`src/rtl/time_display_scan.sv`:
```
`default_nettype none
// ============================================================================
// Module   : time_display_scan
// Purpose  : Six-digit multiplexed seven-segment scan driver for a common-
//            anode HH.MM.SS clock display. All six BCD digits are captured
//            once per frame so a frame never mixes old and new time values.
//            One digit is decoded per scan slot, and the decimal point is lit
//            on the HL and ML digits to act as the separators.
// Revision : 1.0 - initial release
// ----------------------------------------------------------------------------
// Parameters:
//   SCAN_DIV  clk cycles per digit slot (>= 2)
// Ports:
//   clk              system clock, all state on posedge
//   reset            asynchronous active-low reset
//   HH,HL,MH,ML,SH,SL  BCD time digits (hour/minute/second tens and units)
//   seg[7:0]         active-low segments, seg[7]=dp, seg[6:0]=g..a
//   sel[5:0]         active-low digit enables, sel[0]=HH ... sel[5]=SL
// Build option:
//   LEADING_ZERO_BLANK_EN  when defined, a zero hour-tens digit is blanked
// ============================================================================
module time_display_scan #(
    parameter int SCAN_DIV = 50000
) (
    input  logic       clk,
    input  logic       reset,
    input  logic [3:0] HH,
    input  logic [3:0] HL,
    input  logic [3:0] MH,
    input  logic [3:0] ML,
    input  logic [3:0] SH,
    input  logic [3:0] SL,
    output logic [7:0] seg,
    output logic [5:0] sel
);

    localparam int              DIV_W      = (SCAN_DIV > 2) ? $clog2(SCAN_DIV) : 1;
    localparam logic [DIV_W-1:0] C_DIV_LAST = DIV_W'(SCAN_DIV - 1);
    localparam logic [2:0]      C_IDX_LAST = 3'd5;

    // Seven-segment pattern (g..a, active-low); non-BCD codes become a dash.
    function automatic logic [6:0] f_decode(input logic [3:0] i_val);
        logic [6:0] v;
        case (i_val)
            4'd0:    v = 7'h40;
            4'd1:    v = 7'h79;
            4'd2:    v = 7'h24;
            4'd3:    v = 7'h30;
            4'd4:    v = 7'h19;
            4'd5:    v = 7'h12;
            4'd6:    v = 7'h02;
            4'd7:    v = 7'h78;
            4'd8:    v = 7'h00;
            4'd9:    v = 7'h10;
            default: v = 7'h3F;
        endcase
        return v;
    endfunction

    logic [DIV_W-1:0] r_div;
    logic [2:0]       r_idx;
    logic [3:0]       r_snap_hh, r_snap_hl, r_snap_mh, r_snap_ml, r_snap_sh, r_snap_sl;
    logic [7:0]       r_seg;
    logic [5:0]       r_sel;

    logic             w_wrap;
    logic             w_load;
    logic [DIV_W-1:0] w_div_nxt;
    logic [2:0]       w_idx_nxt;
    logic [3:0]       w_hh_nxt, w_hl_nxt, w_mh_nxt, w_ml_nxt, w_sh_nxt, w_sl_nxt;
    logic [3:0]       w_digit;
    logic             w_dp_n;
    logic [7:0]       w_seg_nxt;
    logic [5:0]       w_sel_nxt;

    // The outputs are computed from the post-edge index and snapshot so that
    // sel and seg always switch together on the same edge.
    always_comb begin
        w_wrap    = (r_div == C_DIV_LAST);
        w_load    = w_wrap && (r_idx == C_IDX_LAST);
        w_div_nxt = w_wrap ? '0 : r_div + 1'b1;

        w_idx_nxt = r_idx;
        if (w_wrap) begin
            w_idx_nxt = (r_idx == C_IDX_LAST) ? 3'd0 : r_idx + 3'd1;
        end

        w_hh_nxt = w_load ? HH : r_snap_hh;
        w_hl_nxt = w_load ? HL : r_snap_hl;
        w_mh_nxt = w_load ? MH : r_snap_mh;
        w_ml_nxt = w_load ? ML : r_snap_ml;
        w_sh_nxt = w_load ? SH : r_snap_sh;
        w_sl_nxt = w_load ? SL : r_snap_sl;

        case (w_idx_nxt)
            3'd0:    w_digit = w_hh_nxt;
            3'd1:    w_digit = w_hl_nxt;
            3'd2:    w_digit = w_mh_nxt;
            3'd3:    w_digit = w_ml_nxt;
            3'd4:    w_digit = w_sh_nxt;
            default: w_digit = w_sl_nxt;
        endcase

        // Separator dots sit after the hour-units and minute-units digits.
        w_dp_n    = !((w_idx_nxt == 3'd1) || (w_idx_nxt == 3'd3));
        w_seg_nxt = {w_dp_n, f_decode(w_digit)};
`ifdef LEADING_ZERO_BLANK_EN
        if ((w_idx_nxt == 3'd0) && (w_hh_nxt == 4'd0)) begin
            w_seg_nxt = 8'hFF;
        end
`endif
        w_sel_nxt = ~(6'b000001 << w_idx_nxt);
    end

    always_ff @(posedge clk or negedge reset) begin
        if (!reset) begin
            r_div     <= '0;
            r_idx     <= 3'd0;
            r_snap_hh <= 4'd0;
            r_snap_hl <= 4'd0;
            r_snap_mh <= 4'd0;
            r_snap_ml <= 4'd0;
            r_snap_sh <= 4'd0;
            r_snap_sl <= 4'd0;
            r_seg     <= 8'hFF;
            r_sel     <= 6'b111111;
        end else begin
            r_div     <= w_div_nxt;
            r_idx     <= w_idx_nxt;
            r_snap_hh <= w_hh_nxt;
            r_snap_hl <= w_hl_nxt;
            r_snap_mh <= w_mh_nxt;
            r_snap_ml <= w_ml_nxt;
            r_snap_sh <= w_sh_nxt;
            r_snap_sl <= w_sl_nxt;
            r_seg     <= w_seg_nxt;
            r_sel     <= w_sel_nxt;
        end
    end

    assign seg = r_seg;
    assign sel = r_sel;

endmodule
`default_nettype wire

```
`config.mk`:
```
export PLATFORM = ihp-sg13g2
export DESIGN_NAME = time_display_scan
export DESIGN_NICKNAME = d
export VERILOG_FILES = /design/src/rtl/time_display_scan.sv
export SDC_FILE = /design/constraint.sdc
export NUM_CORES = 1
export LEC_CHECK = 0
export BUFFER_PORTS_ARGS = -buffer_cell sg13g2_buf_2
export CORE_MARGIN = 22
export CORE_UTILIZATION = 61
export DETAILED_ROUTE_END_ITERATION = 7
export GPL_TIMING_DRIVEN = 0
export PLACE_DENSITY_LB_ADDON = 0.08
export SYNTH_ARGS = -nofsm -noshare
export SYNTH_HDL_FRONTEND = slang
export SYNTH_SLANG_ARGS = --single-unit
```
`constraint.sdc`:
```
create_clock -name clk -period 4.5 [get_ports clk]
set_clock_uncertainty 0.15 [all_clocks]
set_input_delay 0.9 -clock clk [delete_from_list [all_inputs] [get_ports clk]]
set_output_delay 0.9 -clock clk [all_outputs]
set_load 0.02 [all_outputs]
```
==> results of run 1 <==
[registers in the layout, indices dropped and copies added, names as in the netlist]
register and flops:
r_div 16, r_idx 3, r_snap_hh 4, r_snap_hl 4
r_snap_mh 4, r_snap_ml 4, r_snap_sh 4, r_snap_sl 4
seg 8, sel 6
[report_power, final]
part	switching (mW)	internal, mW
Sequential	0.00545	0.687
Clock	0.146	0.272
Combinational	0.0219	0.0218
Total	0.174	0.981
[synth_stat cells, types with 7 or more instances]
library cell	number
a21oi_1	8
a221oi_1	7
and2_1	9
dfrbpq_1	57
inv_1	21
mux2_1	32
nand2_1	18
nand3_1	11
nand4_1	13
nor2_1	16
nor2b_1	8
o21ai_1	7
xnor2_1	11
xor2_1	7
[cell usage in the layout (no fill, tap or decap), types with 3 or more instances in the layout]
cell type  count
nor3_1         3
a221oi_1       7
buf_4          3
a21oi_1        8
o21ai_1        7
nand3_1       11
nand2b_1       5
nand2_1       18
nor2_1        16
a21o_1         4
nor2b_1        8
or2_1          3
buf_8         21
buf_1         29
a22oi_1        6
nor4_2         3
buf_2         39
xor2_1         7
inv_1         28
dfrbpq_1      57
and2_1         9
mux2_1        32
xnor2_1       11
nand4_1       13
[metal layers]
metal	global-route usage [%]	vias up	part of all wire [%]
Metal4	0	2	3.6
Metal5	0	-	0.065
Metal1	-	1175	-
Metal2	17.7	988	50
Metal3	11.4	68	46
[final timing paths]
path | start | to | slack, ps
max in group asynchronous | reset | seg[1] | 2710
setup reg to reg | r_div[1] | seg[0] | 2050
hold reg to reg | r_div[2] | r_div[2] | 150
hold / removal | r_div[2] | r_div[2] | 150
setup / recovery | r_div[1] | seg[0] | 2050
min in group asynchronous | reset | r_snap_sl[0] | 940
[critical path, stage by stage, from the launching register on]
cell	delay, ps
dfrbpq_1	220
nand4_1	250
nor4_2	240
buf_1	240
nand2_2	130
buf_1	170
a221oi_1	170
a21o_2	120
nand4_1	350
nor4_2	230
a221oi_1	70
[layout make-up]
type | instances | area share, %
clock inverter | 7 | 0.610
multi-input combinational | 186 | 35.2
sequential | 57 | 44.7
timing repair buffer | 62 | 8.33
buffer | 13 | 3.05
clock buffer | 17 | 6.27
inverter | 21 | 1.83
[kinds of logic (layout without fill, tap and decap cells)]
logic type                Yosys count  in the layout
xor gates and xnor gates           18             18
AOI/OAI and AO/OA                  33             33
muxes                              33             33
and+or+nand+nor                   102            102
buffers and inverters              34            120
DFF                                57             57
[metrics by stage]
stage | instances | power [mW]
after floorplan | 277 | 0.719
after global placement | 316 | 0.739
after detailed placement | 339 | 0.743
after CTS | 363 | 1.16
after global routing | 363 | 1.19
final | 363 | 1.15
==> flow_metrics.py, run 1 <==
metrics = {
    "run_status": {
        "status": "finished, violations left",
        "violations": "max-fanout violations",
    },
    "clock_network": {
        "cts_resized": 0,
        "cts_hold_buf": 0,
        "cts-root-buf": "buf_4",
        "clk_pin_slew_ps": 30,
        "clock_path_buffers": 2,
        "h-tree-depth": 4,
        "clkLatencyLatePin_ps": 330,
        "cts_sinks": 57,
        "cts_setup_buffers": 0,
        "cts_tree": "built",
        "numCtsBuffers": 17,
    },
    "timing": {
        "fin_crit_sh_pct": 54.5,
        "timing.final.ws_setup_ps": 2050,
        "holdWs_ps": 147,
        "rsz0062_at_grt": "false",
        "final_hold_viol_count": 0,
        "setup-tns-final_ps": 0,
        "setup_viol": 0,
        "max_freq_mhz": 408,
        "slew_violations": 0,
        "max_slew_margin_pct": 84.5,
        "drv_fanout": 1,
        "min_period_ps": 2450,
        "worstMarginPinSlew_ps": 390,
    },
    "synth": {
        "synth_comb_area_leader": "simple AND/OR/NAND/NOR gates",
        "syn-num-nets": 303,
        "yosys.area_share.simple_pct": 18.4,
        "ys_seq_elements": 57,
        "seq_area_frac_synth_pct": 52.7,
        "ys.flop_type": "dfrbpq_1",
        "synth_top_area_share_pct": 52.7,
        "syn_inst": 277,
        "ys_types": 34,
        "synth.largest_area_cell": "dfrbpq_1",
        "synth.cell_area_sq_um": 5300,
        "avgSynthCellArea_sq_um": 19.1,
        "synth_mux_area_share_pct": 11.3,
        "synth-xor-area-share_pct": 4.93,
        "yosysWarnings": 2,
        "synth_compound_area_share_pct": 6.95,
        "synth_area_leaders": "dfrbpq_1, mux2_1, xnor2_1",
    },
    "worst_setup_path": {
        "startpoint_type": "register",
        "cp_max_fo": 8,
        "worstSetupEndpointType": "register",
        "reg2regPathDepth": 10,
        "worstSetupPathType": "register to register",
        "cp.required_ps": 4550,
        "arrival_ps": 2500,
    },
    "floorplan": {
        "n_tap_cell": 0,
        "pin_count": 40,
        "die_x_microns": 137,
        "die_h_microns": 137,
        "coreArea_sq_um": 8450,
        "rows": 24,
        "initial_utilization_pct": 62.7,
        "dieArea_sq_um": 18800,
    },
    "pwr": {
        "p_per_area_nw_per_um2": 185,
        "power_leakage_nw": 179,
        "irDropWorstVdd_mv": 1.26,
    },
    "detailed_routing": {
        "drtIter0Drc": 121,
        "totalWireLength_mm": 9.26,
        "wl_metal4_microns": 337,
        "wl_metal3_mm": 4.24,
        "vias": 2233,
        "wl_metal2_mm": 4.67,
        "wire_per_inst_microns": 25.5,
        "drc": 0,
        "dr.pass1.iters": 4,
        "antenna_left": 0,
        "via_per_inst": 6.15,
    },
    "layout": {
        "diodes": 0,
        "drive_above_1_share_pct": 20.7,
        "multi_input_area_sq_um": 2200,
        "fin_nets": 384,
        "ff_latch_area_sq_um": 2790,
        "fillers": 371,
        "design_area_sq_um": 6250,
        "finish.utilization_pct": 74.0,
        "area_growth_pct": 17.9,
    },
    "placed_design": {
        "port_buffers": 39,
        "pre_cts_ws_ps": 2070,
        "hpwlAfterDp_mm": 7.20,
        "globalplace.congestion": 0.501,
        "placed_cell_area_sq_um": 5820,
    },
    "global_route": {
        "grt_max_degree": 17,
        "grt_pass1_vias": 2289,
        "grt_pass1_wl_mm": 14.6,
        "grt_antenna_before_repair": 0,
        "grtUsageTotal_pct": 7.08,
        "grt_overflow": 0,
    },
    "run": {
        "drv_cap": 0,
    },
    "worst_hold_path": {
        "worst_hold_path.num_cells": 1,
        "worstHoldPathType": "register to register",
    },
}
(Power assumes the default switching activity.)
==> run 2: changes to the inputs <==
CORE_UTILIZATION = 58   (was 61)
clock period = 2.56 ns   (was 4.5 ns; I/O delays follow)
==> flow_metrics.py, run 2 (synthesized netlist as in run 1, its figures left out) <==
metrics = {
    "pwr": {
        "irDropWorstVdd_mv": 2.88,
        "power_leakage_nw": 214,
        "total_power_mw": 2.02,
        "p_per_area_nw_per_um2": 323,
    },
    "clock_network": {
        "cts_setup_buffers": 0,
        "numCtsBuffers": 17,
        "cts_tree": "built",
        "h-tree-depth": 4,
        "cts-root-buf": "buf_4",
        "cts_hold_buf": 0,
        "clk_pin_slew_ps": 30,
        "clkLatencyLatePin_ps": 330,
        "cts_resized": 0,
        "cts_sinks": 57,
        "clock_path_buffers": 2,
    },
    "placed_design": {
        "pre_cts_ws_ps": 203,
        "placed_cell_area_sq_um": 5820,
        "dp_cells": 339,
        "hpwlAfterDp_mm": 7.11,
        "globalplace.congestion": 0.499,
        "port_buffers": 39,
    },
    "timing": {
        "fin_crit_sh_pct": 91.7,
        "final_hold_viol_count": 0,
        "drv_fanout": 1,
        "rsz0062_at_grt": "false",
        "timing.final.ws_setup_ps": 211,
        "min_period_ps": 2350,
        "slew_violations": 0,
        "setup_viol": 0,
        "setup-tns-final_ps": 0,
        "worstMarginPinSlew_ps": 350,
        "holdWs_ps": 138,
        "max_freq_mhz": 426,
        "max_slew_margin_pct": 86.0,
    },
    "detailed_routing": {
        "drc": 0,
        "dr.pass1.iters": 5,
        "wire_per_inst_microns": 25.2,
        "wl_metal3_mm": 4.40,
        "wl_metal4_microns": 338,
        "antenna_left": 0,
        "vias": 2302,
        "highest_layer": "Metal5",
        "totalWireLength_mm": 9.18,
        "via_per_inst": 6.32,
        "drtIter0Drc": 96,
        "wl_metal2_mm": 4.43,
    },
    "floorplan": {
        "dieArea_sq_um": 19500,
        "rows": 25,
        "initial_utilization_pct": 59.0,
        "die_h_microns": 140,
        "die_x_microns": 140,
        "coreArea_sq_um": 8980,
        "n_tap_cell": 0,
        "pin_count": 40,
    },
    "layout": {
        "fin_nets": 385,
        "top_register": "r_div",
        "final_cell_mix": "dfrbpq_1, buf_2, mux2_1, buf_1, inv_1",
        "fillers": 408,
        "finish.utilization_pct": 69.8,
        "drive_above_1_share_pct": 20.9,
        "area_growth_pct": 18.2,
        "final_cell_count_no_fill": 364,
        "diodes": 0,
        "largest_reg_flops": 16,
        "design_area_sq_um": 6270,
        "final_common_cell": "dfrbpq_1",
    },
    "worst_setup_path": {
        "crit_family": "buffers and inverters",
        "worstPathCellList": "nand2_1 -> or4_1 -> nor3_1 -> buf_1 -> buf_1 -> nand3_1 -> buf_1 -> buf_1 -> buf_1 -> mux2_1",
        "cpMostUsedCell": "buf_1",
        "arrival_ps": 2410,
        "cp.required_ps": 2620,
        "startpoint_type": "register",
        "worstSetupEndpointType": "register",
        "path_buf_inv": 5,
        "cp_slowest_cell": "nor3_1",
        "cp_max_fo": 8,
        "max_stage_delay_ps": 250,
        "worstSetupPathType": "register to register",
    },
    "global_route": {
        "grt_pass1_vias": 2360,
        "grt_antenna_before_repair": 0,
        "grt_overflow": 0,
        "grt_pass1_wl_mm": 14.8,
        "grtUsageTotal_pct": 6.94,
        "grt_max_degree": 17,
    },
    "run_status": {
        "status": "finished, violations left",
        "violations": "max-fanout violations",
    },
    "run": {
        "drv_cap": 0,
    },
    "worst_hold_path": {
        "worstHoldPathType": "register to register",
    },
}
[run 2: changes by cell type in the layout (fill, tap and decap cells not counted)]
cell | before | now
buf_4 | 3 | 4
[run 2: final timing paths]
check,start,depth (start not counted),slack [ps],endpoint
setup / recovery,r_div[8],10,210,r_snap_hh[0]
hold / removal,r_div[12],1,140,r_div[12]
setup reg to reg,r_div[8],10,210,r_snap_hh[0]
hold reg to reg,r_div[12],1,140,r_div[12]
max in group asynchronous,reset,5,1150,seg[4]
min in group asynchronous,reset,3,560,r_snap_sl[0]
[run 2: final cells by class]
type	count	area [sq um]	area share, %
buffer	13	191	3.04
clock buffer	17	392	6.26
clock inverter	7	38.1	0.608
inverter	21	114	1.82
multi-input combinational	186	2200	35.2
sequential	57	2790	44.6
timing repair buffer	63	535	8.54
[run 2: routing by layer]
| layer | track usage, % | vias to the layer above |
|---|---|---|
| Metal5 | 0 | - |
| Metal4 | 0 | 2 |
| Metal3 | 11.3 | 71 |
| Metal2 | 17.1 | 1046 |
| Metal1 | - | 1183 |
[run 2: report_power, final]
group,switching (mW),total (mW),internal [mW]
clock,0.253,0.730,0.477
combinational,0.0380,0.0763,0.0382
sequential,0.00939,1.22,1.21
total,0.300,2.02,1.72
==> run 3: changes to the inputs <==
CORE_UTILIZATION = 40   (was 58)
==> flow_metrics.py, run 3 (synthesized netlist as in run 1, its figures left out) <==
metrics = {
    "run_status": {
        "status": "finished, violations left",
        "violations": "max-fanout violations",
    },
    "global_route": {
        "grt_antenna_before_repair": 0,
        "grtUsageTotal_pct": 5.45,
        "grt_pass1_vias": 2362,
        "grt_pass1_wl_mm": 15.1,
        "grt_max_degree": 17,
        "grt_overflow": 0,
    },
    "timing": {
        "setup_viol": 0,
        "slew_violations": 0,
        "rsz0062_at_grt": "false",
        "fin_crit_sh_pct": 92.2,
        "final_hold_viol_count": 0,
        "drv_fanout": 1,
        "max_slew_margin_pct": 84.6,
        "setup-tns-final_ps": 0,
        "max_freq_mhz": 424,
        "worstMarginPinSlew_ps": 386,
        "min_period_ps": 2360,
    },
    "pwr": {
        "comb_power_share_pct": 3.8,
        "clkPwrFrac_pct": 36.4,
        "power_frac_seq_pct": 59.9,
        "p_per_area_nw_per_um2": 324,
        "power_leakage_nw": 455,
        "p_int_mw": 1.72,
        "irDropWorstVdd_mv": 5.67,
        "switching_share_pct": 15.2,
        "total_power_mw": 2.03,
        "netSwitchingPower_mw": 0.308,
    },
    "layout": {
        "ff_latch_area_sq_um": 2790,
        "fillers": 776,
        "fin_nets": 386,
        "drive_above_1_share_pct": 20.8,
        "largest_reg_flops": 16,
        "area_growth_pct": 18.3,
        "final_cell_mix": "dfrbpq_1, buf_2, mux2_1, buf_1, inv_1",
        "diodes": 0,
        "final_common_cell": "dfrbpq_1",
        "multi_input_area_sq_um": 2200,
        "top_register": "r_div",
        "design_area_sq_um": 6270,
    },
    "worst_setup_path": {
        "critPathLaunch": "r_div[0]",
        "rrSetupSlack_ps": 200,
        "timing.rr.start": "r_div[0]",
        "startpoint_type": "register",
        "worstSetupPathType": "register to register",
        "cp.required_ps": 2610,
        "worstSetupEndpointType": "register",
        "max_stage_delay_ps": 230,
        "arrival_ps": 2410,
        "worstPathCellList": "nand4_1 -> buf_4 -> nor4_2 -> buf_1 -> nand2_2 -> buf_1 -> a221oi_1 -> a21o_1 -> nand4_1 -> buf_4 -> buf_1 -> nor4_2 -> a221oi_1",
        "cpMostUsedCell": "buf_1",
        "r2r_end": "seg[3]",
        "reg2regPathDepth": 13,
        "cp_slowest_cell": "dfrbpq_1",
        "cp_max_fo": 8,
    },
    "clock_network": {
        "cts-root-buf": "buf_4",
        "cts_hold_buf": 0,
        "clock_path_buffers": 2,
        "cts_tree": "built",
        "cts_sinks": 57,
        "clk_pin_slew_ps": 30,
        "numCtsBuffers": 17,
        "clkLatencyLatePin_ps": 330,
        "h-tree-depth": 4,
    },
    "floorplan": {
        "initial_utilization_pct": 40.7,
        "coreArea_sq_um": 13000,
        "die_h_microns": 159,
        "pin_count": 40,
        "n_tap_cell": 0,
        "rows": 30,
        "die_x_microns": 159,
        "dieArea_sq_um": 25300,
    },
    "placed_design": {
        "hpwlAfterDp_mm": 7.58,
        "globalplace.congestion": 0.502,
        "port_buffers": 39,
        "placed_cell_area_sq_um": 5830,
    },
    "detailed_routing": {
        "drtIter0Drc": 104,
        "antenna_left": 0,
        "wl_metal4_microns": 269,
        "wl_metal2_mm": 4.65,
        "dr.pass1.iters": 4,
        "drc": 0,
        "vias": 2239,
        "via_per_inst": 6.13,
        "totalWireLength_mm": 9.68,
        "wl_metal3_mm": 4.76,
        "wire_per_inst_microns": 26.5,
    },
    "worst_hold_path": {
        "worst_hold_path.num_cells": 1,
        "worstHoldPathType": "register to register",
        "holdCritStartpoint": "r_div[12]",
        "whs_endpoint": "r_div[12]",
    },
    "run": {
        "drv_cap": 0,
    },
}
==> run 3: changes by cell type in the layout (fill, tap and decap cells not counted), sizes merged <==
cell,previous run,this run
buf,93,94
==> run 3: area by class of cell <==
type	count	share of cell area, %
repair buffers	64	8.65
inverters	21	1.82
plain buffers	13	3.04
clock inverters	7	0.607
flip-flops and latches	57	44.5
multi-input cells	186	35.1
clock buffers	17	6.25
==> run 3: per-layer routing <==
metal	part of all wire, %	GRT usage, %	vias up
Metal1	-	-	1182
Metal5	0	0	-
Metal3	49	9.41	43
Metal4	2.8	0.0714	0
Metal2	48	12.7	1014
==> run 3: stage by stage <==
| stage | cells | util [%] | hold WS, ps | setup WS [ps] |
|---|---|---|---|---|
| final | 365 | 48.2 | 138 | 200 |
| after floorplan | 277 | - | 113 | 658 |
| after global placement | 316 | 43.5 | 124 | 125 |
| after CTS | 364 | 48.1 | 141 | 110 |
| after global routing | 365 | 48.2 | 158 | 17.6 |
| after detailed placement | 340 | 44.8 | 135 | 133 |
==> run 3: worst max path at each step <==
stage               slack (ps)           end  cells past startpoint
global route                20  r_snap_hh[0]                     10
finish                     200        seg[3]                     13
CTS                        110        seg[0]                     12
floorplan                  660        seg[0]                      8
global placement           120        seg[0]                      8
detailed placement         130        seg[0]                     12
==> run 3: worst max-delay path: cells and delay by family, from the launching register on <==
family | cells | cell delay [ps]
AOI/OAI and AO/OA | 3 | 320
buffers and inverters | 5 | 760
DFF | 1 | 230
and+or+nand+nor | 5 | 770
==> run 3: timing repair <==
item	4_1_cts	5_1_grt
endpoints found under the setup margin	0	4
setup buffers	0	1
resized for setup	0	0
==> run 3: power groups by stage <==
stage	Combinational, mW	Sequential [mW]	Clock (mW)
floorplan	0.0381	1.23	0
global placement	0.0731	1.23	0
detailed placement	0.0782	1.23	0
CTS	0.0782	1.22	0.755
global route	0.0843	1.22	0.797
finish	0.0768	1.22	0.739
